Note: the PDK is modified. The flow below ran on ASAP7 with modified .lib files, in which the cells' delays, pin capacitances and power were randomly rescaled. The results are therefore not those of the original ASAP7. The other PDK files (.lef, .gds, wire RC) are unchanged.

## src/rtl/light_level_driver_if.sv

```systemverilog
// Host/controller-side bundle for the light level driver: target handshake,
// light feedback, button presses and status.
interface light_level_driver_if;
  logic [1:0] target;
  logic       target_valid;
  logic       target_ready;
  logic [1:0] light;
  logic       button_up;
  logic       button_down;
  logic       busy;
  logic       done;
  logic       err;

  modport master (
    output target, target_valid, light,
    input  target_ready, button_up, button_down, busy, done, err
  );

  modport slave (
    input  target, target_valid, light,
    output target_ready, button_up, button_down, busy, done, err
  );
endinterface

```

## src/rtl/light_level_driver.sv

```systemverilog
// Steps a 4-level light controller toward a requested level with single button
// presses, confirming each step. Optional retargeting while busy: LLD_RETARGET_EN.
module light_level_driver #(
  parameter int unsigned PRESS_LEN = 1,
  parameter int unsigned GAP_LEN   = 2,
  parameter int unsigned TIMEOUT   = 8
) (
  input logic                 clk,
  input logic                 rst_n,
  light_level_driver_if.slave bus
);

  typedef enum logic [2:0] {IDLE, EVAL, PRESS, WAIT, GAP, DONE} state_e;

  localparam logic [7:0] PRESS_LAST = 8'(PRESS_LEN - 1);
  localparam logic [7:0] GAP_LAST   = 8'(GAP_LEN - 1);
  localparam logic [7:0] TO_CNT     = 8'(TIMEOUT);

  state_e     state_q, state_d;
  logic [1:0] tgt_q, tgt_d;
  logic [1:0] start_q, start_d;
  logic       dir_q, dir_d;
  logic [7:0] cnt_q, cnt_d;
  logic       err_q, err_d;
  logic       up_q, up_d;
  logic       down_q, down_d;
  logic       busy_q, busy_d;
  logic       done_q, done_d;
  logic       ready_q, ready_d;

  logic       accept;
  logic       retgt;
  logic [1:0] step_lvl;

  assign accept   = bus.target_valid & ready_q;
  assign step_lvl = dir_q ? start_q + 2'd1 : start_q - 2'd1;

`ifdef LLD_RETARGET_EN
  assign retgt = accept & (state_q != IDLE);
`else
  assign retgt = 1'b0;
`endif

  always_comb begin
    state_d = state_q;
    tgt_d   = tgt_q;
    start_d = start_q;
    dir_d   = dir_q;
    cnt_d   = cnt_q;
    err_d   = err_q;

    if (accept) begin
      tgt_d = bus.target;
      err_d = 1'b0;
    end

    unique case (state_q)
      IDLE: if (accept) state_d = EVAL;
      EVAL: begin
        // A new target arriving during evaluation is re-evaluated next cycle.
        if (retgt) begin
          state_d = EVAL;
        end else if (bus.light == tgt_q) begin
          state_d = DONE;
        end else begin
          start_d = bus.light;
          dir_d   = (tgt_q > bus.light);
          cnt_d   = '0;
          state_d = PRESS;
        end
      end
      PRESS: begin
        if (cnt_q == PRESS_LAST) begin
          cnt_d   = '0;
          state_d = WAIT;
        end else begin
          cnt_d = cnt_q + 8'd1;
        end
      end
      WAIT: begin
        cnt_d = cnt_q + 8'd1;
        if (bus.light == step_lvl) begin
          cnt_d   = '0;
          state_d = (GAP_LEN == 0) ? EVAL : GAP;
        end else if ((bus.light != start_q) || (cnt_q + 8'd1 == TO_CNT)) begin
          // Error wins over the clear from a same-cycle accept.
          err_d   = 1'b1;
          state_d = retgt ? EVAL : IDLE;
        end
      end
      GAP: begin
        if (cnt_q == GAP_LAST) begin
          cnt_d   = '0;
          state_d = EVAL;
        end else begin
          cnt_d = cnt_q + 8'd1;
        end
      end
      DONE:    state_d = retgt ? EVAL : IDLE;
      default: state_d = IDLE;
    endcase

    up_d   = (state_d == PRESS) &  dir_d;
    down_d = (state_d == PRESS) & ~dir_d;
    busy_d = (state_d != IDLE);
    done_d = (state_d == DONE);
`ifdef LLD_RETARGET_EN
    ready_d = (state_d != PRESS);
`else
    ready_d = (state_d == IDLE);
`endif
  end

  always_ff @(posedge clk or negedge rst_n) begin
    if (!rst_n) begin
      state_q <= IDLE;
      tgt_q   <= '0;
      start_q <= '0;
      dir_q   <= 1'b0;
      cnt_q   <= '0;
      err_q   <= 1'b0;
      up_q    <= 1'b0;
      down_q  <= 1'b0;
      busy_q  <= 1'b0;
      done_q  <= 1'b0;
      ready_q <= 1'b1;
    end else begin
      state_q <= state_d;
      tgt_q   <= tgt_d;
      start_q <= start_d;
      dir_q   <= dir_d;
      cnt_q   <= cnt_d;
      err_q   <= err_d;
      up_q    <= up_d;
      down_q  <= down_d;
      busy_q  <= busy_d;
      done_q  <= done_d;
      ready_q <= ready_d;
    end
  end

  assign bus.button_up    = up_q;
  assign bus.button_down  = down_q;
  assign bus.busy         = busy_q;
  assign bus.done         = done_q;
  assign bus.err          = err_q;
  assign bus.target_ready = ready_q;

endmodule

```

## src/flat_wrapper.sv

```systemverilog
// flat-port wrapper written by rule: the top's interface ports become plain ports
module light_level_driver_flat 
#(
  parameter int unsigned PRESS_LEN = 1,
  parameter int unsigned GAP_LEN   = 2,
  parameter int unsigned TIMEOUT   = 8
)
  (clk, rst_n, bus_target, bus_target_valid, bus_light, bus_target_ready, bus_button_up, bus_button_down, bus_busy, bus_done, bus_err);
  light_level_driver_if bus_i ();
  input logic clk;
  input logic rst_n;
  input wire logic [$bits(bus_i.target)-1:0] bus_target;
  input wire logic [$bits(bus_i.target_valid)-1:0] bus_target_valid;
  input wire logic [$bits(bus_i.light)-1:0] bus_light;
  output wire logic [$bits(bus_i.target_ready)-1:0] bus_target_ready;
  output wire logic [$bits(bus_i.button_up)-1:0] bus_button_up;
  output wire logic [$bits(bus_i.button_down)-1:0] bus_button_down;
  output wire logic [$bits(bus_i.busy)-1:0] bus_busy;
  output wire logic [$bits(bus_i.done)-1:0] bus_done;
  output wire logic [$bits(bus_i.err)-1:0] bus_err;
  assign bus_i.target = bus_target;
  assign bus_i.target_valid = bus_target_valid;
  assign bus_i.light = bus_light;
  assign bus_target_ready = bus_i.target_ready;
  assign bus_button_up = bus_i.button_up;
  assign bus_button_down = bus_i.button_down;
  assign bus_busy = bus_i.busy;
  assign bus_done = bus_i.done;
  assign bus_err = bus_i.err;
  light_level_driver #(.PRESS_LEN(PRESS_LEN), .GAP_LEN(GAP_LEN), .TIMEOUT(TIMEOUT)) u_core (.clk(clk), .rst_n(rst_n), .bus(bus_i));
endmodule
```

## config.mk

```make
export PLATFORM = asap7
export DESIGN_NAME = light_level_driver_flat
export DESIGN_NICKNAME = d
export VERILOG_FILES = /design/src/rtl/light_level_driver_if.sv /design/src/rtl/light_level_driver.sv /design/src/flat_wrapper.sv
export SDC_FILE = /design/constraint.sdc
export NUM_CORES = 1
export LEC_CHECK = 0
export BC_NLDM_LIB_FILES = /design/modified/asap7sc7p5t_AO_RVT_FF_nldm_211120.lib /design/modified/asap7sc7p5t_INVBUF_RVT_FF_nldm_220122.lib /design/modified/asap7sc7p5t_OA_RVT_FF_nldm_211120.lib /design/modified/asap7sc7p5t_SIMPLE_RVT_FF_nldm_211120.lib /design/modified/asap7sc7p5t_SEQ_RVT_FF_nldm_220123.lib
export CORE_MARGIN = 0.75
export CORE_UTILIZATION = 30
export CORNER = BC
export CTS_CLUSTER_SIZE = 8
export DETAILED_ROUTE_END_ITERATION = 7
export DONT_BUFFER_PORTS = 1
export GPL_ROUTABILITY_DRIVEN = 0
export PLACE_DENSITY = 0.46
export SETUP_SLACK_MARGIN = 5.0
export SLEW_MARGIN = 20
export SYNTH_ARGS = -nofsm -noshare
export SYNTH_HDL_FRONTEND = slang
export SYNTH_SLANG_ARGS = --single-unit
```

## constraint.sdc

```tcl
# times in ps, capacitances in fF
create_clock -name clk -period 210 [get_ports clk]
set_clock_uncertainty 20 [all_clocks]
set_input_delay 31.5 -clock clk [delete_from_list [all_inputs] [get_ports clk]]
set_output_delay 31.5 -clock clk [all_outputs]
set_load 1 [all_outputs]
```

## asap7_excerpts/config.mk

```make
# Some lines of asap7/config.mk
# The design's config.mk overrides what is set with ?=.
export DONT_USE_CELLS          = *x1p*_ASAP7* *xp*_ASAP7*
export DONT_USE_CELLS          += SDF* ICG*
export IO_PLACER_H             ?= M4
export IO_PLACER_V             ?= M5
export MIN_ROUTING_LAYER       ?= M2
export MIN_CLK_ROUTING_LAYER   ?= M4
export MAX_ROUTING_LAYER       ?= M7
```

## asap7_excerpts/tech.lef

```lef
# Some lines of asap7/lef/asap7_tech_1x_201209.lef
LAYER M2
  TYPE ROUTING ;
  DIRECTION HORIZONTAL ;
  WIDTH 0.018 ;
  PITCH 0.045 0.036 ;
END M2
LAYER M3
  TYPE ROUTING ;
  DIRECTION VERTICAL ;
  PITCH 0.036 ;
  WIDTH 0.018 ;
END M3
LAYER M4
  TYPE ROUTING ;
  DIRECTION HORIZONTAL ;
  PITCH 0.048 ;
  WIDTH 0.024 ;
END M4
LAYER M5
  TYPE ROUTING ;
  DIRECTION VERTICAL ;
  PITCH 0.048 ;
  WIDTH 0.024 ;
END M5
LAYER M6
  TYPE ROUTING ;
  DIRECTION HORIZONTAL ;
  PITCH 0.064 ;
  WIDTH 0.032 ;
END M6
LAYER M7
  TYPE ROUTING ;
  DIRECTION VERTICAL ;
  PITCH 0.064 ;
  WIDTH 0.032 ;
  TYPE ROUTING ;
  DIRECTION VERTICAL ;
END M7
# Some lines of asap7/lef/asap7sc7p5t_28_R_1x_220121a.lef
SITE asap7sc7p5t
  CLASS CORE ;
  SIZE 0.054 BY 0.270 ;
END asap7sc7p5t
```

## asap7_excerpts/setRC.tcl

```tcl
# Some lines of asap7/setRC.tcl
# kohm/um and fF/um, for estimates until the routed wires are extracted.
set_layer_rc -layer M2 -resistance 4.62311E-02 -capacitance 1.84542E-01
set_layer_rc -layer M3 -resistance 3.63251E-02 -capacitance 1.53955E-01
set_layer_rc -layer M4 -resistance 2.03083E-02 -capacitance 1.89434E-01
set_layer_rc -layer M5 -resistance 1.93005E-02 -capacitance 1.71593E-01
set_layer_rc -layer M6 -resistance 1.18619E-02 -capacitance 1.76146E-01
set_layer_rc -layer M7 -resistance 1.25311E-02 -capacitance 1.47030E-01
set_wire_rc -signal -resistance 3.23151E-02 -capacitance 1.73323E-01
set_wire_rc -clock -resistance 5.13971E-02 -capacitance 1.44549E-01
```

## asap7_excerpts/modified/cells.lib

```liberty
/* Modified .lib (not the original ASAP7 values) */
/* An excerpt, not the whole library; the values are the modified ones that the flow read. Cells:
   for some kinds of gate, the type with the most total area after synthesis (run 1). It also covers
   part of the worst setup path after synthesis (run 1). Some of that path's arcs have their delay
   table, with only the index points near the path's slews and loads. Further tables are examples,
   with their first few index points only. All files have the units and conditions of the first.
   Everything else is left out. */
/* /design/modified/asap7sc7p5t_AO_RVT_FF_nldm_211120.lib (modified) */
library (asap7sc7p5t_AO_RVT_FF_nldm_211120) {
  delay_model : table_lookup;
  capacitive_load_unit (1,ff);
  leakage_power_unit : "1pW";
  time_unit : "1ps";
  voltage_unit : "1V";
  nom_voltage : 0.77;
  lu_table_template (delay_template_7x7_x1) {
    variable_1 : input_net_transition;
    variable_2 : total_output_net_capacitance;
  }
  cell (AO211x2_ASAP7_75t_R) {
    area : 0.23328;
    pin (Y) {
      direction : output;
      function : "(A1 * A2) + (B) + (C)";
      timing () {
        related_pin : "A1";
        timing_sense : positive_unate;
        timing_type : combinational;
        cell_rise (delay_template_7x7_x1) {
          index_1 ("20, 40");
          index_2 ("2.88, 5.76");
          values ( \
            "29.5609, 34.4518", \
            "35.0987, 40.029" \
          );
        }
      }
    }
    pin (A1) {
      direction : input;
      capacitance : 1.17887;
    }
    pin (A2) {
      direction : input;
      capacitance : 1.11709;
    }
    pin (B) {
      direction : input;
      capacitance : 1.06647;
    }
    pin (C) {
      direction : input;
      capacitance : 1.114;
    }
  }
  cell (AO21x1_ASAP7_75t_R) {
    area : 0.08748;
    leakage_power () {
      value : 107.44;
    }
    pin (Y) {
      direction : output;
      function : "(A1 * A2) + (B)";
    }
    pin (A1) {
      direction : input;
      capacitance : 0.731609;
    }
    pin (A2) {
      direction : input;
      capacitance : 0.748324;
    }
    pin (B) {
      direction : input;
      capacitance : 0.748666;
    }
  }
}
/* /design/modified/asap7sc7p5t_INVBUF_RVT_FF_nldm_220122.lib (modified) */
library (asap7sc7p5t_INVBUF_RVT_FF_nldm_211120) {
  lu_table_template (delay_template_7x7_x1) {
    variable_1 : input_net_transition;
    variable_2 : total_output_net_capacitance;
  }
  cell (BUFx6f_ASAP7_75t_R) {
    area : 0.1458;
    leakage_power () {
      value : 240.056;
    }
    pin (Y) {
      direction : output;
      function : "A";
      timing () {
        related_pin : "A";
        timing_sense : positive_unate;
        timing_type : combinational;
        cell_rise (delay_template_7x7_x1) {
          index_1 ("5, 10");
          index_2 ("2.88, 5.76");
          values ( \
            "10.2852, 11.848", \
            "11.7348, 13.2897" \
          );
        }
      }
    }
    pin (A) {
      direction : input;
      capacitance : 1.5598;
    }
  }
  cell (INVx1_ASAP7_75t_R) {
    area : 0.04374;
    leakage_power () {
      value : 45.3365;
    }
    pin (Y) {
      direction : output;
      function : "!A";
    }
    pin (A) {
      direction : input;
      capacitance : 0.711065;
    }
  }
  cell (INVx3_ASAP7_75t_R) {
    area : 0.0729;
    pin (Y) {
      direction : output;
      function : "!A";
      timing () {
        related_pin : "A";
        timing_sense : negative_unate;
        timing_type : combinational;
        cell_rise (delay_template_7x7_x1) {
          index_1 ("10, 20, 40");
          index_2 ("2.88, 5.76, 11.52");
          values ( \
            "6.95415, 9.55522, 14.5469", \
            "9.09189, 12.5039, 17.7965", \
            "12.1546, 16.746, 23.6969" \
          );
        }
      }
    }
    pin (A) {
      direction : input;
      capacitance : 2.03783;
    }
  }
}
/* /design/modified/asap7sc7p5t_OA_RVT_FF_nldm_211120.lib (modified) */
library (asap7sc7p5t_OA_RVT_FF_nldm_211120) {
  lu_table_template (delay_template_7x7_x1) {
    variable_1 : input_net_transition;
    variable_2 : total_output_net_capacitance;
  }
  cell (OA211x2_ASAP7_75t_R) {
    area : 0.11664;
    leakage_power () {
      value : 94.4882;
    }
    pin (Y) {
      direction : output;
      function : "(A1 * B * C) + (A2 * B * C)";
      timing () {
        related_pin : "A1";
        timing_sense : positive_unate;
        timing_type : combinational;
        cell_rise (delay_template_7x7_x1) {
          index_1 ("5, 10, 20");
          index_2 ("1.44, 2.88");
          values ( \
            "13.5513, 15.5704", \
            "14.5451, 16.4972", \
            "16.4585, 18.458" \
          );
        }
      }
    }
    pin (A1) {
      direction : input;
      capacitance : 0.616929;
    }
    pin (A2) {
      direction : input;
      capacitance : 0.650278;
    }
    pin (B) {
      direction : input;
      capacitance : 0.498199;
    }
    pin (C) {
      direction : input;
      capacitance : 0.509878;
    }
  }
}
/* /design/modified/asap7sc7p5t_SIMPLE_RVT_FF_nldm_211120.lib (modified) */
library (asap7sc7p5t_SIMPLE_RVT_FF_nldm_250407) {
  lu_table_template (delay_template_7x7) {
    variable_1 : input_net_transition;
    variable_2 : total_output_net_capacitance;
  }
  power_lut_template (power_template_7x7) {
    variable_1 : input_transition_time;
    variable_2 : total_output_net_capacitance;
  }
  cell (AND3x1_ASAP7_75t_R) {
    area : 0.08748;
    cell_leakage_power : 107.685;
    leakage_power () {
      value : 107.685;
    }
    pin (Y) {
      direction : output;
      function : "(A * B * C)";
    }
    pin (A) {
      direction : input;
      capacitance : 0.672922;
    }
    pin (B) {
      direction : input;
      capacitance : 0.63082;
    }
    pin (C) {
      direction : input;
      capacitance : 0.66478;
    }
  }
  cell (AND4x2_ASAP7_75t_R) {
    area : 0.11664;
    pin (Y) {
      direction : output;
      function : "(A * B * C * D)";
      timing () {
        related_pin : "D";
        timing_sense : positive_unate;
        timing_type : combinational;
        cell_rise (delay_template_7x7) {
          index_1 ("10, 20, 40");
          index_2 ("2.88, 5.76");
          values ( \
            "33.2071, 39.065", \
            "34.3552, 40.2109", \
            "36.2066, 42.1183" \
          );
        }
      }
    }
    pin (A) {
      direction : input;
      capacitance : 0.676553;
    }
    pin (B) {
      direction : input;
      capacitance : 0.632051;
    }
    pin (C) {
      direction : input;
      capacitance : 0.629708;
    }
    pin (D) {
      direction : input;
      capacitance : 0.647971;
    }
  }
  cell (NAND3x1_ASAP7_75t_R) {
    area : 0.16038;
    cell_leakage_power : 125.537;
    leakage_power () {
      value : 125.537;
    }
    pin (Y) {
      direction : output;
      function : "(!A) + (!B) + (!C)";
      timing () {
        related_pin : "A";
        timing_sense : negative_unate;
        timing_type : combinational;
        cell_rise (delay_template_7x7) {
          index_1 ("5, 10, 20");
          index_2 ("0.72, 1.44, 2.88");
          values ( \
            "6.55924, 8.5438, 12.2971", \
            "8.03067, 9.96756, 13.7238", \
            "10.2965, 12.7575, 16.7526" \
          );
        }
      }
    }
    pin (A) {
      direction : input;
      capacitance : 1.60537;
    }
    pin (B) {
      direction : input;
      capacitance : 1.56161;
    }
    pin (C) {
      direction : input;
      capacitance : 1.50675;
    }
  }
  cell (NOR2x1_ASAP7_75t_R) {
    area : 0.08748;
    cell_leakage_power : 53.2126;
    leakage_power () {
      value : 53.2126;
    }
    pin (Y) {
      direction : output;
      function : "(!A * !B)";
      timing () {
        related_pin : "A";
        timing_sense : negative_unate;
        timing_type : combinational;
        cell_rise (delay_template_7x7) {
          index_1 ("5, 10");
          index_2 ("0.72, 1.44, 2.88");
          values ( \
            "5.83477, 7.45926, 10.6366", \
            "6.88282, 8.55916, 11.7524" \
          );
        }
      }
    }
    pin (A) {
      direction : input;
      capacitance : 1.00228;
    }
    pin (B) {
      direction : input;
      capacitance : 1.01585;
    }
  }
  cell (OR3x1_ASAP7_75t_R) {
    area : 0.08748;
    cell_leakage_power : 88.0961;
    leakage_power () {
      value : 88.0961;
    }
    pin (Y) {
      direction : output;
      function : "(A) + (B) + (C)";
      internal_power () {
        related_pin : "C";
        rise_power (power_template_7x7) {
          index_1 ("5, 10, 20");
          index_2 ("0.72, 1.44");
          values ( \
            "0.278236, 0.287342", \
            "0.27131, 0.27855", \
            "0.264812, 0.271287" \
          );
        }
      }
    }
    pin (A) {
      direction : input;
      capacitance : 0.647158;
    }
    pin (B) {
      direction : input;
      capacitance : 0.607055;
    }
    pin (C) {
      direction : input;
      capacitance : 0.639805;
    }
  }
  cell (OR3x2_ASAP7_75t_R) {
    area : 0.10206;
    pin (Y) {
      direction : output;
      function : "(A) + (B) + (C)";
      timing () {
        related_pin : "A";
        timing_sense : positive_unate;
        timing_type : combinational;
        cell_rise (delay_template_7x7) {
          index_1 ("10, 20");
          index_2 ("1.44, 2.88");
          values ( \
            "12.5826, 14.7241", \
            "14.9424, 17.1143" \
          );
        }
      }
    }
    pin (A) {
      direction : input;
      capacitance : 0.648025;
    }
    pin (B) {
      direction : input;
      capacitance : 0.607003;
    }
    pin (C) {
      direction : input;
      capacitance : 0.636974;
    }
  }
  cell (TIEHIx1_ASAP7_75t_R) {
    area : 0.04374;
    cell_leakage_power : 1.22808;
    leakage_power () {
      value : 1.22808;
    }
    pin (H) {
      direction : output;
      function : "1";
    }
  }
  cell (XOR2x2_ASAP7_75t_R) {
    area : 0.16038;
    cell_leakage_power : 143.525;
    leakage_power () {
      value : 143.525;
    }
    pin (Y) {
      direction : output;
      function : "(A * !B) + (!A * B)";
      timing () {
        related_pin : "A";
        timing_sense : non_unate;
        timing_type : combinational;
        cell_rise (delay_template_7x7) {
          index_1 ("5, 10");
          index_2 ("1.44, 2.88");
          values ( \
            "16.1949, 18.0074", \
            "17.2236, 19.039" \
          );
        }
      }
      internal_power () {
        related_pin : "B";
        rise_power (power_template_7x7) {
          index_1 ("5, 10");
          index_2 ("1.44, 2.88, 5.76");
          values ( \
            "1.20768, 1.2203, 1.24111", \
            "1.19625, 1.21141, 1.22788" \
          );
        }
      }
    }
    pin (A) {
      direction : input;
      capacitance : 1.19499;
    }
    pin (B) {
      direction : input;
      capacitance : 1.29809;
    }
  }
}
/* /design/modified/asap7sc7p5t_SEQ_RVT_FF_nldm_220123.lib (modified) */
library (asap7sc7p5t_SEQ_RVT_FF_nldm_220123) {
  lu_table_template (delay_template_7x7) {
    variable_1 : input_net_transition;
    variable_2 : total_output_net_capacitance;
  }
  power_lut_template (passive_power_template_7x1) {
    variable_1 : input_transition_time;
  }
  cell (DFFASRHQNx1_ASAP7_75t_R) {
    area : 0.37908;
    leakage_power () {
      value : 348.928;
    }
    pin (QN) {
      direction : output;
      function : "IQN";
      timing () {
        related_pin : "CLK";
        timing_sense : non_unate;
        timing_type : rising_edge;
        cell_fall (delay_template_7x7) {
          index_1 ("5, 10");
          index_2 ("5.76, 11.52");
          values ( \
            "46.8036, 59.6983", \
            "48.0777, 60.9719" \
          );
        }
      }
    }
    pin (CLK) {
      direction : input;
      capacitance : 0.649066;
      internal_power () {
        when : "(!D * !RESETN * !SETN * !QN)";
        rise_power (passive_power_template_7x1) {
          index_1 ("5, 10");
          values ( \
            "0.25422, 0.250542" \
          );
        }
      }
    }
    pin (D) {
      direction : input;
      capacitance : 0.804223;
    }
    pin (RESETN) {
      direction : input;
      capacitance : 1.03575;
    }
    pin (SETN) {
      direction : input;
      capacitance : 1.50215;
    }
    ff (IQN,IQNN) {
      clear : "!SETN";
      clocked_on : "CLK";
      next_state : "!D";
      preset : "!RESETN";
    }
  }
}
```

The following results are with the modified .lib, not the original.
# After elaboration in Yosys (flattened, before gate mapping)
# Index checks and enable logic that the tools add are counted.
# op_classes
n_lt_le_gt_ge	1
n_eq_ne	12
n_reduce_logical	8
add_sub_neg	3
muxes	19
bitwise	5
# op_table
operator	count
8-bit two-way mux	4
8-bit case mux with 4 select lines	1
3-bit two-way mux	6
3-bit case mux with 5 select lines	1
3-bit by 2-bit equality test with 1-bit output, second input constant	3
8-bit by 1-bit adder with 8-bit output, second input constant	1
8-bit by 1-bit equality test with 1-bit output, second input constant	1
8-bit by 4-bit equality test with 1-bit output, second input constant	1
8-bit logical NOT	1
3-bit equality test, second input constant	2
3-bit logical NOT	2
1-bit two-way mux	6
2-bit equality test	2
2-bit AND reduction	2
4-bit nonzero test	1
1-bit bitwise AND	3
3-bit by 1-bit equality test with 1-bit output, second input constant	1
3-bit nonzero test	1
2-bit by 1-bit adder with 2-bit output, second input constant	1
2-bit > comparator	1
2-bit two-way mux	1
2-bit != test	1
2-bit != test, second input constant	1
1-bit NOT	2
2 further kinds	2
# totals
elab_cells	59
reg_bits	22
inputBits	7

# Depth between registers and ports, before layout
# Gate-level depths: netlist (run 1).
# logic_depth
word_depth	8
mapped_depth	7
ltp_nobuf	5

# Worst setup path after synthesis (run 1)
# OpenSTA, ideal clock, no wires.
# synth_path
path_kind	register -> register
startpoint	reg u_core.state_q[0]
endpoint	reg u_core.busy_q (netlist: u_core.bus.busy)
setup_ps	12.1
arrival_ps	168.0
path_slack_ps	9.9
path_stages_with_launch	6
cell_sequence	DFFASRHQNx1 > INVx3 > AND3x1 > AND4x2 > AO211x2 > OR3x2
# synth_between
elab_chain_len	4
word_cells_on_any_way	12
# synth_lines
element	line_no	text
start, declared	light_level_driver.sv:19	state_e state_q, state_d;
start signal, assigned	light_level_driver.sv:128	state_q <= state_d;
3-bit two-way mux	light_level_driver.sv:85	end else if ((bus.light != start_q) || (cnt_q + 8'd1 == TO_CNT)) begin
3-bit two-way mux	light_level_driver.sv:82	if (bus.light == step_lvl) begin
3-bit case mux with 5 select lines *	light_level_driver.sv:57	unique case (state_q)
named net u_core.state_d[0]	light_level_driver.sv:19	
3-bit nonzero test *	light_level_driver.sv:105	busy_d = (state_d != IDLE);
named net u_core.busy_d	light_level_driver.sv:27	logic busy_q, busy_d;
end signal, assigned	light_level_driver.sv:136	busy_q <= busy_d;
end, declared	light_level_driver.sv:27	
# Mark *: on every way through the listed nets, which the timed path passes. The rest lies on a longest branch.
# A chain may end at the register's enable or synchronous reset.

# Worst setup path after layout (run 1)
# layout_path
startpoint	reg u_core.start_q[1]
endpoint	reg u_core.cnt_q[6]
# layout_between
elab_chain_len	5
word_cells_on_any_way	6
# layout_lines
element	line_no	text
start, declared	light_level_driver.sv:21	logic [1:0] start_q, start_d;
start signal, assigned	light_level_driver.sv:130	start_q <= start_d;
2-bit by 1-bit subtractor with 2-bit output or 2-bit by 1-bit adder with 2-bit output (tied branches)	light_level_driver.sv:36	assign step_lvl = dir_q ? start_q + 2'd1 : start_q - 2'd1;
2-bit two-way mux *	light_level_driver.sv:36	
2-bit equality test *	light_level_driver.sv:82	
8-bit two-way mux *	light_level_driver.sv:82	
8-bit case mux with 4 select lines *	light_level_driver.sv:57	
end signal, assigned	light_level_driver.sv:132	cnt_q <= cnt_d;
end, declared	light_level_driver.sv:23	logic [7:0] cnt_q, cnt_d;
# Every way passes the cells marked *; elsewhere a longest branch is shown, timed or not.

# Use of the excerpt's cells after synthesis (run 1)
# synth_cells_by_type
cell	count	total_area_um2
DFFASRHQNx1	22	8.340
OR3x1	12	1.050
XOR2x2	4	0.642
AND3x1	7	0.612
AO21x1	7	0.612
INVx1	14	0.612
NOR2x1	7	0.612
NAND3x1	3	0.481
OA211x2	4	0.467
BUFx6f	3	0.437
AO211x2	1	0.233
AND4x2	1	0.117
OR3x2	1	0.102
INVx3	1	0.073
TIEHIx1	1	0.044
types not in the excerpt (24)	53	6.488
total	141	20.922

# Cell delays on the worst setup path before layout (run 1)
# OpenSTA, ideal clock, no wires.
# synth_launch
path_kind	register -> register
launch_clk_at_ps	0.0
# synth_path_arcs
cell	pins	edges	in_slew_ps	load_cap_fF	cell_delay_ps	t_out_ps
DFFASRHQNx1	CLK->QN	rise->fall	0.0	6.37	46.9	46.9
INVx3	A->Y	fall->rise	35.9	5.89	16.0	62.9
AND3x1	A->Y	rise->rise	19.6	1.28	24.0	86.9
AND4x2	D->Y	rise->rise	14.2	3.84	35.6	122.5
AO211x2	A1->Y	rise->rise	21.4	4.02	31.9	154.4
OR3x2	A->Y	rise->rise	18.4	0.80	13.6	168.0
# synth_capture
arrival_ps	168.0
required_time_ps	177.9
path_slack_ps	9.9

The following results are with the modified .lib, not the original.
==> results of run 1 <==
flip-flops by register name, summed over array words and instances (netlist names):
signal and flops:
u_core.bus.target_ready 1, u_core.cnt_q 8, u_core.bus.button_down 1, u_core.tgt_q 2
u_core.bus.busy 1, u_core.bus.button_up 1, u_core.dir_q 1, u_core.bus.done 1
u_core.start_q 2, u_core.bus.err 1, u_core.state_q 3
synth_stat cells, types with 5 or more instances:
| master | instances | area share (%) |
|---|---|---|
| DFFASRHQNx1 | 22 | 40 |
| INVx1 | 14 | 2.9 |
| OR3x1 | 12 | 5.0 |
| AND3x1 | 7 | 2.9 |
| AO21x1 | 7 | 2.9 |
| NOR2x1 | 7 | 2.9 |
| AND2x2 | 6 | 2.5 |
| OR4x1 | 5 | 2.4 |
power by group through the flow:
stage | sequential [W] | clock (W) | combinational (W)
after detailed placement | 0.000219 | 0 | 0.000545
after global placement | 0.000218 | 0 | 0.000546
after global routing | 0.000220 | 0.0000917 | 0.000600
after floorplan | 0.000211 | 0 | 0.000495
final | 0.000216 | 0.0000834 | 0.000574
after CTS | 0.000216 | 0.0000871 | 0.000570
cell families after synthesis:
logic type,count (synthesis),synth area share [%]
AO/OA/AOI/OAI,32,18.8
XOR/XNOR,6,4.74
buffers and inverters,21,6.55
flip-flops,22,39.9
other,1,0.209
AND/OR/NAND/NOR,59,29.8
critical path: stages, from the launching register on:
cell	delay (ps)
DFFASRHQNx1	51
XNOR2x1	15
OR4x1	31
AND4x2	24
OR4x2	35
OA211x2	22
cell usage in the layout, fill, tap and decap left out, types with 5 or more instances in the layout:
| master | instances |
|---|---|
| OR4x1 | 5 |
| AND3x1 | 7 |
| TIEHIx1 | 22 |
| DFFASRHQNx1 | 22 |
| BUFx2 | 21 |
| AO21x1 | 7 |
| INVx1 | 13 |
| NOR2x1 | 7 |
| BUFx3 | 11 |
| OR3x1 | 12 |
| AND2x2 | 6 |
cell type report:
class	count	area (sq um)	share of cell area [%]
Inverter	15	0.700	2.74
Sequential cell	22	8.34	32.7
Clock inverter	1	0.0875	0.343
Multi-Input combinational cell	97	11.2	43.8
Timing Repair Buffer	29	2.27	8.92
Tap cell	60	1.75	6.86
Tie cell	22	0.962	3.77
Clock buffer	3	0.219	0.858
stage by stage:
step / std cells / worst slack [ps]
after floorplan: 162 / 9.89
after global placement: 226 / 11.0
after detailed placement: 226 / 8.39
after CTS: 248 / 6.10
after global routing: 249 / 3.65
final: 249 / 6.74
path summary, 6_finish.rpt:
check | cells after the start | to | from
setup / recovery | 5 | u_core.cnt_q[6]$_DFFE_PN0P_ | u_core.start_q[1]$_DFFE_PN0P_
hold / removal | 3 | u_core.state_q[0]$_DFF_PN0_ | bus_light[1]
setup reg to reg | 5 | u_core.cnt_q[6]$_DFFE_PN0P_ | u_core.start_q[1]$_DFFE_PN0P_
hold reg to reg | 1 | u_core.bus.err$_DFF_PN0_ | u_core.bus.err$_DFF_PN0_
max in group asynchronous | 5 | u_core.cnt_q[3]$_DFFE_PN0P_ | rst_n
min in group asynchronous | 4 | u_core.bus.done$_DFF_PN0_ | rst_n
routing by layer:
metal | vias to the layer above | share of wire, % | track usage, %
M1 | 567 | - | -
M2 | 813 | 43 | 12.0
M3 | 46 | 49 | 10.3
M4 | 9 | 4.6 | 1.00
M5 | 0 | 2.1 | 1.52
M6 | 0 | 0 | 0
M7 | - | 0 | 0
repair_timing:
action,4_1_cts,5_1_grt
hold endpoints to repair,28,0
hold buffers,18,0
endpoints found under the setup margin,0,3
gates resized for setup,0,1
setup buffers,0,1
==> Implementation_results.wiki, run 1 <==
{| class="wikitable"
! Metric !! Value
|-
| Total Neg Setup Slack || 0 ps
|-
| Peak supply drop || slightly above 7 mV
|-
| Worst slew margin relative to its limit || between 80% and 90%
|-
| Area of the die || 97.0 sq um
|-
| Routed length on M2 || between 150 and 200 um
|-
| Share of layout cells above drive strength 1 || a little over a third
|-
| Starting DRT DRC Count || 26
|-
| Total power draw || about 0.00087 W
|-
| Area added between synthesis and finish || 21.9%
|-
| Post-route cell area || 25.5 sq um
|-
| Wire length of the first global-routing pass || 644 um
|-
| Clock-pin transition on the worst setup and hold timing paths || around 35 ps
|-
| Die Width || between 9 and 10 um
|-
| Yosys warning count || 1
|-
| Netlist cell types || 39
|-
| Kind of start point of the critical path || flip-flop
|-
| CTS root buf || BUFx2
|-
| Placement row count || 30
|-
| Slew at the pin closest to its max-slew limit || between 50 and 60 ps
|-
| Pwr Density || 34300 nW/um^2
|-
| Total cell area at the placement stage || about 24 sq um
|-
| Final hold vios || 0
|-
| Internal portion of total power || 0.000440 W
|-
| Outcome || finished clean
|-
| Sink count of the clock tree || 22
|-
| Pre-Repair DR Iteration Count || 3
|-
| Total track usage || 5.13%
|-
| Vias in the first global route || 1387
|-
| Maximum number of pins on one net before global-route repair || 14
|-
| Type of the most critical hold path || input port to flip-flop
|-
| Input/output buffers || 0
|-
| Flops & latches, synth || 22
|-
| Core utilization of the finished layout || 37.9%
|-
| TritonCTS clock tree || done
|-
| Register area share after synthesis || roughly 40%
|-
| Time the final worst path needs with I/O delays and setup || ~200 ps
|-
| Total I/O pin count || 13
|-
| HPWL reported at the end of detailed placement || 284 um
|-
| Proportion of power drawn by flip-flops and latches || between 20% and 30%
|-
| Fmax || around 4900 MHz
|-
| Share of the clock period used by the worst path || ~97%
|-
| Switching share of total power || around half
|-
| Asr flop ratio synth || 100%
|-
| Vertical die dimension || between 9 and 10 um
|-
| Switching pwr || ~0.00043 W
|-
| Syn avg cell area || 0.148 sq um
|-
| Diodes inserted || 0
|-
| M4 wire length || 18 um
|-
| Setup violators final || 0
|-
| Synthesized instance count || around 140
|-
| Clock latency on the worst-skew pair || 37 ps
|-
| Endpoint type of the worst setup path || flip-flop
|-
| Maximum fanout along the worst path || 6
|-
| Fraction of power consumed by the clock network || under 10%
|-
| Vias post-DR || approximately 1400
|-
| Sum of overflow across all layers after global routing || 0
|-
| R2r setup slk || between 6 and 7 ps
|-
| Bufs on Longest Clock Path || 2
|-
| Sum of routed wire length over all layers || approximately 400 um
|-
| Leak || ~17 nW
|-
| WHS || between 3 and 4 ps
|-
| Count of maximum capacitance violations || 0
|-
| Area of the mapped netlist || 20.9 sq um
|-
| Flip-flop cell with the highest count after synthesis || DFFASRHQNx1
|-
| Number of levels in the clock H-tree || 1
|-
| Fillcell total || roughly 350
|-
| Wire per inst || ~1.6 um
|-
| Max Transition Viols Final || 0
|-
| Effective utilization at floorplan || a little under a third
|-
| Unrepaired setup endpoints after global routing || yes
|-
| Count of antenna-violating nets left after detailed routing || 0
|-
| M3 routed wirelength || ~190 um
|-
| Data required time of the critical path || between 200 and 250 ps
|-
| Number of design rule violations left after detail routing || 0
|-
| Core region area || ~67 sq um
|-
| Part of the total power dissipated in combinational logic || between 60% and 70%
|-
| Total CTS buffers || 3
|-
| Critical Path AT || roughly 220 ps
|-
| Total number of nets in the final design || between 150 and 200
|-
| Via density per instance || just under 6
|-
| Critical path start-end classification || flip-flop to flip-flop
|}
No activity file was read; power rests on OpenSTA's default activity.
==> run 2, diff against run 1 <==
--- a/config.mk
+++ b/config.mk
@@ -21 +21,2 @@
 export SYNTH_SLANG_ARGS = --single-unit
+export TNS_END_PERCENT = 5
==> constraint.sdc (replaced) <==
# times in ps, capacitances in fF
create_clock -name clk -period 210 [get_ports clk]
set_clock_uncertainty 20 [all_clocks]
set_input_delay 0 -clock clk [delete_from_list [all_inputs] [get_ports clk]]
set_output_delay 0 -clock clk [all_outputs]
set_load 1 [all_outputs]
The following results are with the modified .lib, not the original.
==> run 2 against run 1 <==
Net effect:
- die area is the same
- total power grew 3.5%
- flip-flop and latch count is the same
- worst hold slack lost 1.6 ps
- routed wire length grew 2.1%
- final area grew 4.0%
- via count grew 3.8%
- register-to-register slack is essentially flat
- fmax grew 0.27%
- count of clock-buffer cells in the layout is the same
- critical path type unchanged
==> Implementation_results.wiki, run 2 (synthesis results as in run 1) <==
{| class="wikitable"
! Metric !! Value
|-
| Outcome || finished clean
|-
| Type of the most critical hold path || input port to flip-flop
|-
| Share of the clock period used by the worst path || 96.5% (-0.26 points)
|-
| Fillcell total || 351 (+0.86%)
|-
| Endpoint type of the worst setup path || flip-flop
|-
| Total track usage || 5.16% (+0.036 points)
|-
| Pre-Repair DR Iteration Count || 3 (unchanged)
|-
| Clock-pin transition on the worst setup and hold timing paths || 36 ps (about the same)
|-
| Total CTS buffers || 3 (unchanged)
|-
| Maximum number of pins on one net before global-route repair || 23 (+9)
|-
| Die Width || 9.85 um (unchanged)
|-
| Vias post-DR || 1490 (+3.8%)
|-
| Total I/O pin count || 13 (unchanged)
|-
| Share of layout cells above drive strength 1 || 39.4% (+4.5 points)
|-
| Number of levels in the clock H-tree || 1 (unchanged)
|-
| Leak || 17.3 nW (+3.5%)
|-
| Crit path max-delay family || simple AND/OR/NAND/NOR gates
|-
| Diodes inserted || 0 (unchanged)
|-
| Commonest cells after routing, fill and taps aside || 35 x BUFx2, 22 x DFFASRHQNx1, 22 x TIEHIx1
|-
| Switching pwr || 0.000446 W (+2.8%)
|-
| Slew at the pin closest to its max-slew limit || 83.1 ps (+30.8 ps)
|-
| Internal portion of total power || 0.000458 W (+4.1%)
|-
| TritonCTS clock tree || done
|-
| Pwr Density || 34100 nW/um^2 (-0.50%)
|-
| WHS || 2.16 ps (-1.62 ps)
|-
| Data required time of the critical path || 214 ps (-10 ps)
|-
| Peak supply drop || 7.28 mV (+0.52%)
|-
| Switching share of total power || 49.3% (-0.31 points)
|-
| Reg2reg path depth || 5 (unchanged)
|-
| Sum of overflow across all layers after global routing || 0 (unchanged)
|-
| Setup violators final || 0 (unchanged)
|-
| Largest regs || u_core.cnt_q (8), u_core.state_q (3)
|-
| Final hold vios || 0 (unchanged)
|-
| Core region area || 67.4 sq um (unchanged)
|-
| Most frequent cell on the critical path || AND3x1
|-
| Fraction of power consumed by the clock network || 9.3% (-0.2 points)
|-
| Placement row count || 30 (unchanged)
|-
| Fmax || 4930 MHz (+0.27%)
|-
| Starting DRT DRC Count || 33 (+27%)
|-
| Crit path max-delay cell type || DFFASRHQNx1
|-
| Via density per instance || 5.67 (-1.7%)
|-
| Top reg by flops || u_core.cnt_q
|-
| CTS root buf || BUFx2
|-
| Capture point of the worst reg-to-reg path || u_core.cnt_q[7]$_DFFE_PN0P_
|-
| Most common cell after layout, fill and taps aside || BUFx2
|-
| R2r setup slk || 7 ps (about the same)
|-
| Cell breakdown of the critical path || INVx2 -> AND3x1 -> AND4x2 -> OR4x2 -> AND3x1
|-
| Number of design rule violations left after detail routing || 0 (unchanged)
|-
| Unrepaired setup endpoints after global routing || yes
|-
| Setup slack of the critical path after layout || 7.29 ps (+0.543 ps)
|-
| Placement-stage worst setup slack || 8.39 ps (unchanged)
|-
| Max Transition Viols Final || 0 (unchanged)
|-
| Count of maximum capacitance violations || 0 (unchanged)
|-
| Total power draw || 0.000904 W (+3.5%)
|-
| Part of the total power dissipated in combinational logic || 66.8% (+1.0 points)
|-
| Kind of start point of the critical path || flip-flop
|-
| Max reg flops || 8 (unchanged)
|-
| Bufs on Longest Clock Path || 2 (unchanged)
|-
| Area added between synthesis and finish || 26.8%
|-
| Sink count of the clock tree || 22 (unchanged)
|-
| Post-route cell area || 26.5 sq um (+4.0%)
|-
| Worst slew margin relative to its limit || 74.0% (-9.6 points)
|-
| Clock latency on the worst-skew pair || 37 ps (about the same)
|-
| Total Neg Setup Slack || 0 ps (unchanged)
|-
| Reg-to-Reg Start || u_core.state_q[1]$_DFF_PN0_
|-
| Cell depth of the worst min-delay path || 5 (+2)
|-
| Total cell area at the placement stage || 23.8 sq um (unchanged)
|-
| Critical Path AT || 207 ps (-11 ps)
|-
| Count of antenna-violating nets left after detailed routing || 0 (unchanged)
|-
| Vertical die dimension || 9.85 um (unchanged)
|-
| Number of buffer and inverter instances along the worst setup path || 1 (+1)
|-
| Vias in the first global route || 1442 (+4.0%)
|-
| Wire length of the first global-routing pass || 652 um (+1.2%)
|-
| Proportion of power drawn by flip-flops and latches || 23.9% (-0.8 points)
|-
| Time the final worst path needs with I/O delays and setup || 203 ps (-0.543 ps)
|-
| Area of the die || 97.0 sq um (unchanged)
|-
| Critical path start-end classification || flip-flop to flip-flop
|-
| Critical path's largest stage delay || 53 ps (+2 ps)
|-
| Maximum fanout along the worst path || 6 (unchanged)
|-
| HPWL reported at the end of detailed placement || 284 um (unchanged)
|-
| Sum of routed wire length over all layers || 398 um (+2.1%)
|-
| Start point of the worst hold path || bus_light[1]
|-
| Min-Delay Endpoint || u_core.start_q[1]$_DFFE_PN0P_
|-
| Input/output buffers || 0 (unchanged)
|-
| Effective utilization at floorplan || 31.1% (unchanged)
|-
| Wire per inst || 1.51 um (-3.4%)
|-
| Total number of nets in the final design || 211 (+7.1%)
|}
## run 2: worst max-delay path by stage
stage | end | slack [ps] | start | cells past startpoint
floorplan | u_core.bus.busy$_DFF_PN0_ | 10 | u_core.state_q[0]$_DFF_PN0_ | 5
detailed placement | u_core.bus.busy$_DFF_PN0_ | 8 | u_core.state_q[1]$_DFF_PN0_ | 5
CTS | u_core.bus.busy$_DFF_PN0_ | 6 | u_core.state_q[1]$_DFF_PN0_ | 5
global route | u_core.cnt_q[7]$_DFFE_PN0P_ | 3 | u_core.state_q[1]$_DFF_PN0_ | 7
global placement | u_core.bus.busy$_DFF_PN0_ | 11 | u_core.state_q[1]$_DFF_PN0_ | 5
finish | u_core.cnt_q[7]$_DFFE_PN0P_ | 7 | u_core.state_q[1]$_DFF_PN0_ | 5
## run 2: worst register-to-register path: stages, from the launching register on
cell         delay, ps
DFFASRHQNx1         53
INVx2               12
AND3x1              24
AND4x2              38
OR4x2               20
AND3x1              23
## run 2: what timing repair did
item                                   CTS  global route
gates resized for setup                  0             1
setup endpoints to repair                0             5
endpoints found under the hold margin   36             0
setup buffers                            0             1
hold buffers                            32             0
## run 2: layer usage
layer  wire length [um]  vias to the layer above  GRT usage [%]  share of wire [%]
M2                  172                      838           12.0                 43
M7                    0                        -              0                  0
M6                    0                        0              0                  0
M3                  198                       43           10.4                 50
M5                    9                        0           1.52                2.3
M1                    -                      596              -                  -
M4                   18                       13           1.00                4.5
## run 2: layout make-up
cell class	count	area, sq um	area share (%)
clock buffers	3	0.219	0.825
inverters	15	0.700	2.64
multi-input cells	97	11.2	42.1
flip-flops and latches	22	8.34	31.4
tie cells	22	0.962	3.63
clock inverters	1	0.0875	0.330
well taps	60	1.75	6.60
repair buffers	43	3.30	12.4
## run 2: power by group through the flow
stage	registers [W]	logic (W)	clock network, W
after floorplan	0.000211	0.000495	0
after global placement	0.000218	0.000546	0
after detailed placement	0.000219	0.000545	0
after CTS	0.000216	0.000598	0.0000871
after global routing	0.000220	0.000631	0.0000918
final	0.000216	0.000604	0.0000838
## run 2: per-stage QoR
step	instances	utilization [%]
after floorplan	162	-
after global placement	226	35.3
after detailed placement	226	35.3
after CTS	262	39.2
after global routing	263	39.4
final	263	39.4
==> run 3, diff against run 2 <==
BUFFER_PORTS_ARGS = -buffer_cell BUFx4_ASAP7_75t_R   (was not set)
DONT_BUFFER_PORTS = not set   (was 1)
PLACE_DENSITY = 0.48   (was 0.46)
The following results are with the modified .lib, not the original.
==> run 3 against run 2 <==
Net effect:
- routed wire length shrank 4.3%
- register-to-register slack improved by 2 ps
- sequential share of layout area down 0.61 points
- fmax increased by 1.1%
- largest power group unchanged
- worst hold slack got worse by 0.15 ps
- largest cell class unchanged
==> Implementation_results.wiki, run 3 (synthesis results as in run 1) <==
{| class="wikitable"
! Metric !! Value
|-
| Outcome || finished clean
|-
| Vias post-DR || 1514 (+1.6%)
|-
| Type of the most critical hold path || input port to asynchronous set/reset pin
|-
| Area added between synthesis and finish || 29.3%
|-
| Count of maximum capacitance violations || 0 (unchanged)
|-
| Fillcell total || 347 (-1.1%)
|-
| Total power draw || 0.000906 W (+0.26%)
|-
| Total cell area at the placement stage || 25.0 sq um (+5.2%)
|-
| Bufs on Longest Clock Path || 2 (unchanged)
|-
| Share of the clock period used by the worst path || 95.5% (-1.0 points)
|-
| Critical path's largest stage delay || 52 ps (about the same)
|-
| M3 routed wirelength || 192 um (-3.0%)
|-
| Crit path max-delay cell type || DFFASRHQNx1
|-
| Most frequent cell on the critical path || AND3x1
|-
| Pre-Repair DR Iteration Count || 3 (unchanged)
|-
| Critical path start-end classification || flip-flop to flip-flop
|-
| Via density per instance || 5.71 (+0.84%)
|-
| Sum of routed wire length over all layers || 381 um (-4.3%)
|-
| Number of design rule violations left after detail routing || 0 (unchanged)
|-
| Max Transition Viols Final || 0 (unchanged)
|-
| Data required time of the critical path || 214 ps (about the same)
|-
| Maximum number of pins on one net before global-route repair || 23 (unchanged)
|-
| Clock latency on the worst-skew pair || 36 ps (about the same)
|-
| Most common cell after layout, fill and taps aside || BUFx2
|-
| Non-filler instance count after layout || 265 (+0.76%)
|-
| Leak || 17.8 nW (+3.0%)
|-
| Total number of nets in the final design || 213 (+0.95%)
|-
| Commonest cells after routing, fill and taps aside || 23 x BUFx2, 22 x DFFASRHQNx1, 22 x TIEHIx1
|-
| Count of antenna-violating nets left after detailed routing || 0 (unchanged)
|-
| Total track usage || 5.09% (-0.072 points)
|-
| Max reg flops || 8 (unchanged)
|-
| Number of levels in the clock H-tree || 1 (unchanged)
|-
| Routed length on M2 || 156 um (-9.3%)
|-
| Total Neg Setup Slack || 0 ps (unchanged)
|-
| Vias in the first global route || 1420 (-1.5%)
|-
| Maximum fanout along the worst path || 6 (unchanged)
|-
| Effective utilization at floorplan || 31.1% (unchanged)
|-
| Multi-input gate area || 11.2 sq um (unchanged)
|-
| Clock-pin transition on the worst setup and hold timing paths || 34 ps (-2 ps)
|-
| Starting DRT DRC Count || 25 (-24%)
|-
| Endpoint type of the worst setup path || flip-flop
|-
| HPWL reported at the end of detailed placement || 281 um (-0.81%)
|-
| Wire per inst || 1.44 um (-5.0%)
|-
| Crit path max-delay family || simple AND/OR/NAND/NOR gates
|-
| Final hold vios || 0 (unchanged)
|-
| Sum of overflow across all layers after global routing || 0 (unchanged)
|-
| Vertical die dimension || 9.85 um (unchanged)
|-
| Sequential cell area || 8.34 sq um (unchanged)
|-
| Unrepaired setup endpoints after global routing || yes
|-
| Total CTS buffers || 3 (unchanged)
|-
| Setup slack of the critical path after layout || 9.41 ps (+2.13 ps)
|-
| Input/output buffers || 12 (+12)
|-
| Slew at the pin closest to its max-slew limit || 83.9 ps (+0.857 ps)
|-
| Critical Path AT || 205 ps (-2 ps)
|-
| Worst slew margin relative to its limit || 73.8% (-0.27 points)
|-
| Total I/O pin count || 13 (unchanged)
|-
| CTS root buf || BUFx2
|-
| Post-route cell area || 27.0 sq um (+2.0%)
|-
| Kind of start point of the critical path || flip-flop
|-
| Inst Count DP || 238 (+5.3%)
|-
| Fmax || 4990 MHz (+1.1%)
|-
| Largest regs || u_core.cnt_q (8), u_core.state_q (3)
|-
| M4 wire length || 21 um (+17%)
|-
| Placement row count || 30 (unchanged)
|-
| Placement-stage worst setup slack || 7.58 ps (-0.808 ps)
|-
| Setup violators final || 0 (unchanged)
|-
| Start point of the critical path || u_core.state_q[0]$_DFF_PN0_
|-
| Wire length of the first global-routing pass || 650 um (-0.31%)
|-
| Share of layout cells above drive strength 1 || 40.0% (+0.59 points)
|-
| TritonCTS clock tree || done
|-
| Cell breakdown of the critical path || INVx3 -> AND3x1 -> AND4x2 -> OR4x2 -> AND3x1
|-
| Peak supply drop || 5.47 mV (-25%)
|-
| Sink count of the clock tree || 22 (unchanged)
|-
| Top reg by flops || u_core.cnt_q
|-
| Number of buffer and inverter instances along the worst setup path || 1 (unchanged)
|-
| Diodes inserted || 0 (unchanged)
|-
| Core region area || 67.4 sq um (unchanged)
|-
| R2r setup slk || 9 ps (+2 ps)
|-
| Die Width || 9.85 um (unchanged)
|-
| Pwr Density || 33500 nW/um^2 (-1.7%)
|-
| Area of the die || 97.0 sq um (unchanged)
|-
| Reg-to-Reg Start || u_core.state_q[0]$_DFF_PN0_
|-
| Time the final worst path needs with I/O delays and setup || 201 ps (-2.13 ps)
|}
==> run 3: changes by cell type in the layout (fill, tap and decap cells not counted) <==
cell   change
BUFx2     -12
BUFx4     +12
BUFx3      +2
==> run 3: cell type report <==
cell class | count | share of cell area, %
Tap cell | 60 | 6.47
Clock inverter | 1 | 0.323
Inverter | 15 | 2.59
Multi-Input combinational cell | 97 | 41.3
Sequential cell | 22 | 30.8
Timing Repair Buffer | 45 | 14.1
Clock buffer | 3 | 0.809
Tie cell | 22 | 3.56
==> run 3: routing by layer <==
metal / global-route usage, % / up-vias / part of all wire, %
M5: 1.91 / 0 / 2.9
M1: - / 599 / -
M4: 0.750 / 11 / 5.5
M6: 0 / 0 / 0
M3: 10.0 / 61 / 50
M2: 12.1 / 843 / 41
M7: 0 / - / 0
==> run 3: power by group <==
part	switching [W]	total, W	internal [W]
combinational	0.000316	0.000612	0.000296
clock	0.0000638	0.0000816	0.0000178
sequential	0.0000623	0.000213	0.000151
total	0.000442	0.000906	0.000465
==> run 3: path summary, 6_finish.rpt <==
kind                            cells past startpoint                           endpoint
worst max-delay path                                5        u_core.cnt_q[7]$_DFFE_PN0P_
worst min-delay path                                5        u_core.cnt_q[7]$_DFFE_PN0P_
worst max register to register                      5        u_core.cnt_q[7]$_DFFE_PN0P_
worst min register to register                      1           u_core.bus.err$_DFF_PN0_
max in group asynchronous                           5  u_core.bus.target_ready$_DFF_PN1_
min in group clk                                    5      u_core.start_q[0]$_DFFE_PN0P_
==> run 3: stage by stage <==
step,utilization [%],hold slack [ps]
global route,40.2,2.64
global placement,37.1,-8.12
finish,40.2,2.01
CTS,39.7,1.51
floorplan,-,-41.4
detailed placement,37.1,-8.13
==> run 3: what timing repair did <==
action | CTS | global route
hold buffers | 20 | 0
setup buffers | 0 | 3
endpoints found under the hold margin | 31 | 0
setup endpoints to repair | 0 | 6
gates resized for setup | 0 | 1
==> run 3: worst reg2reg max path: stages, from the launching register on <==
cell         delay [ps]
DFFASRHQNx1          52
INVx3                12
AND3x1               23
AND4x2               37
OR4x2                22
AND3x1               23
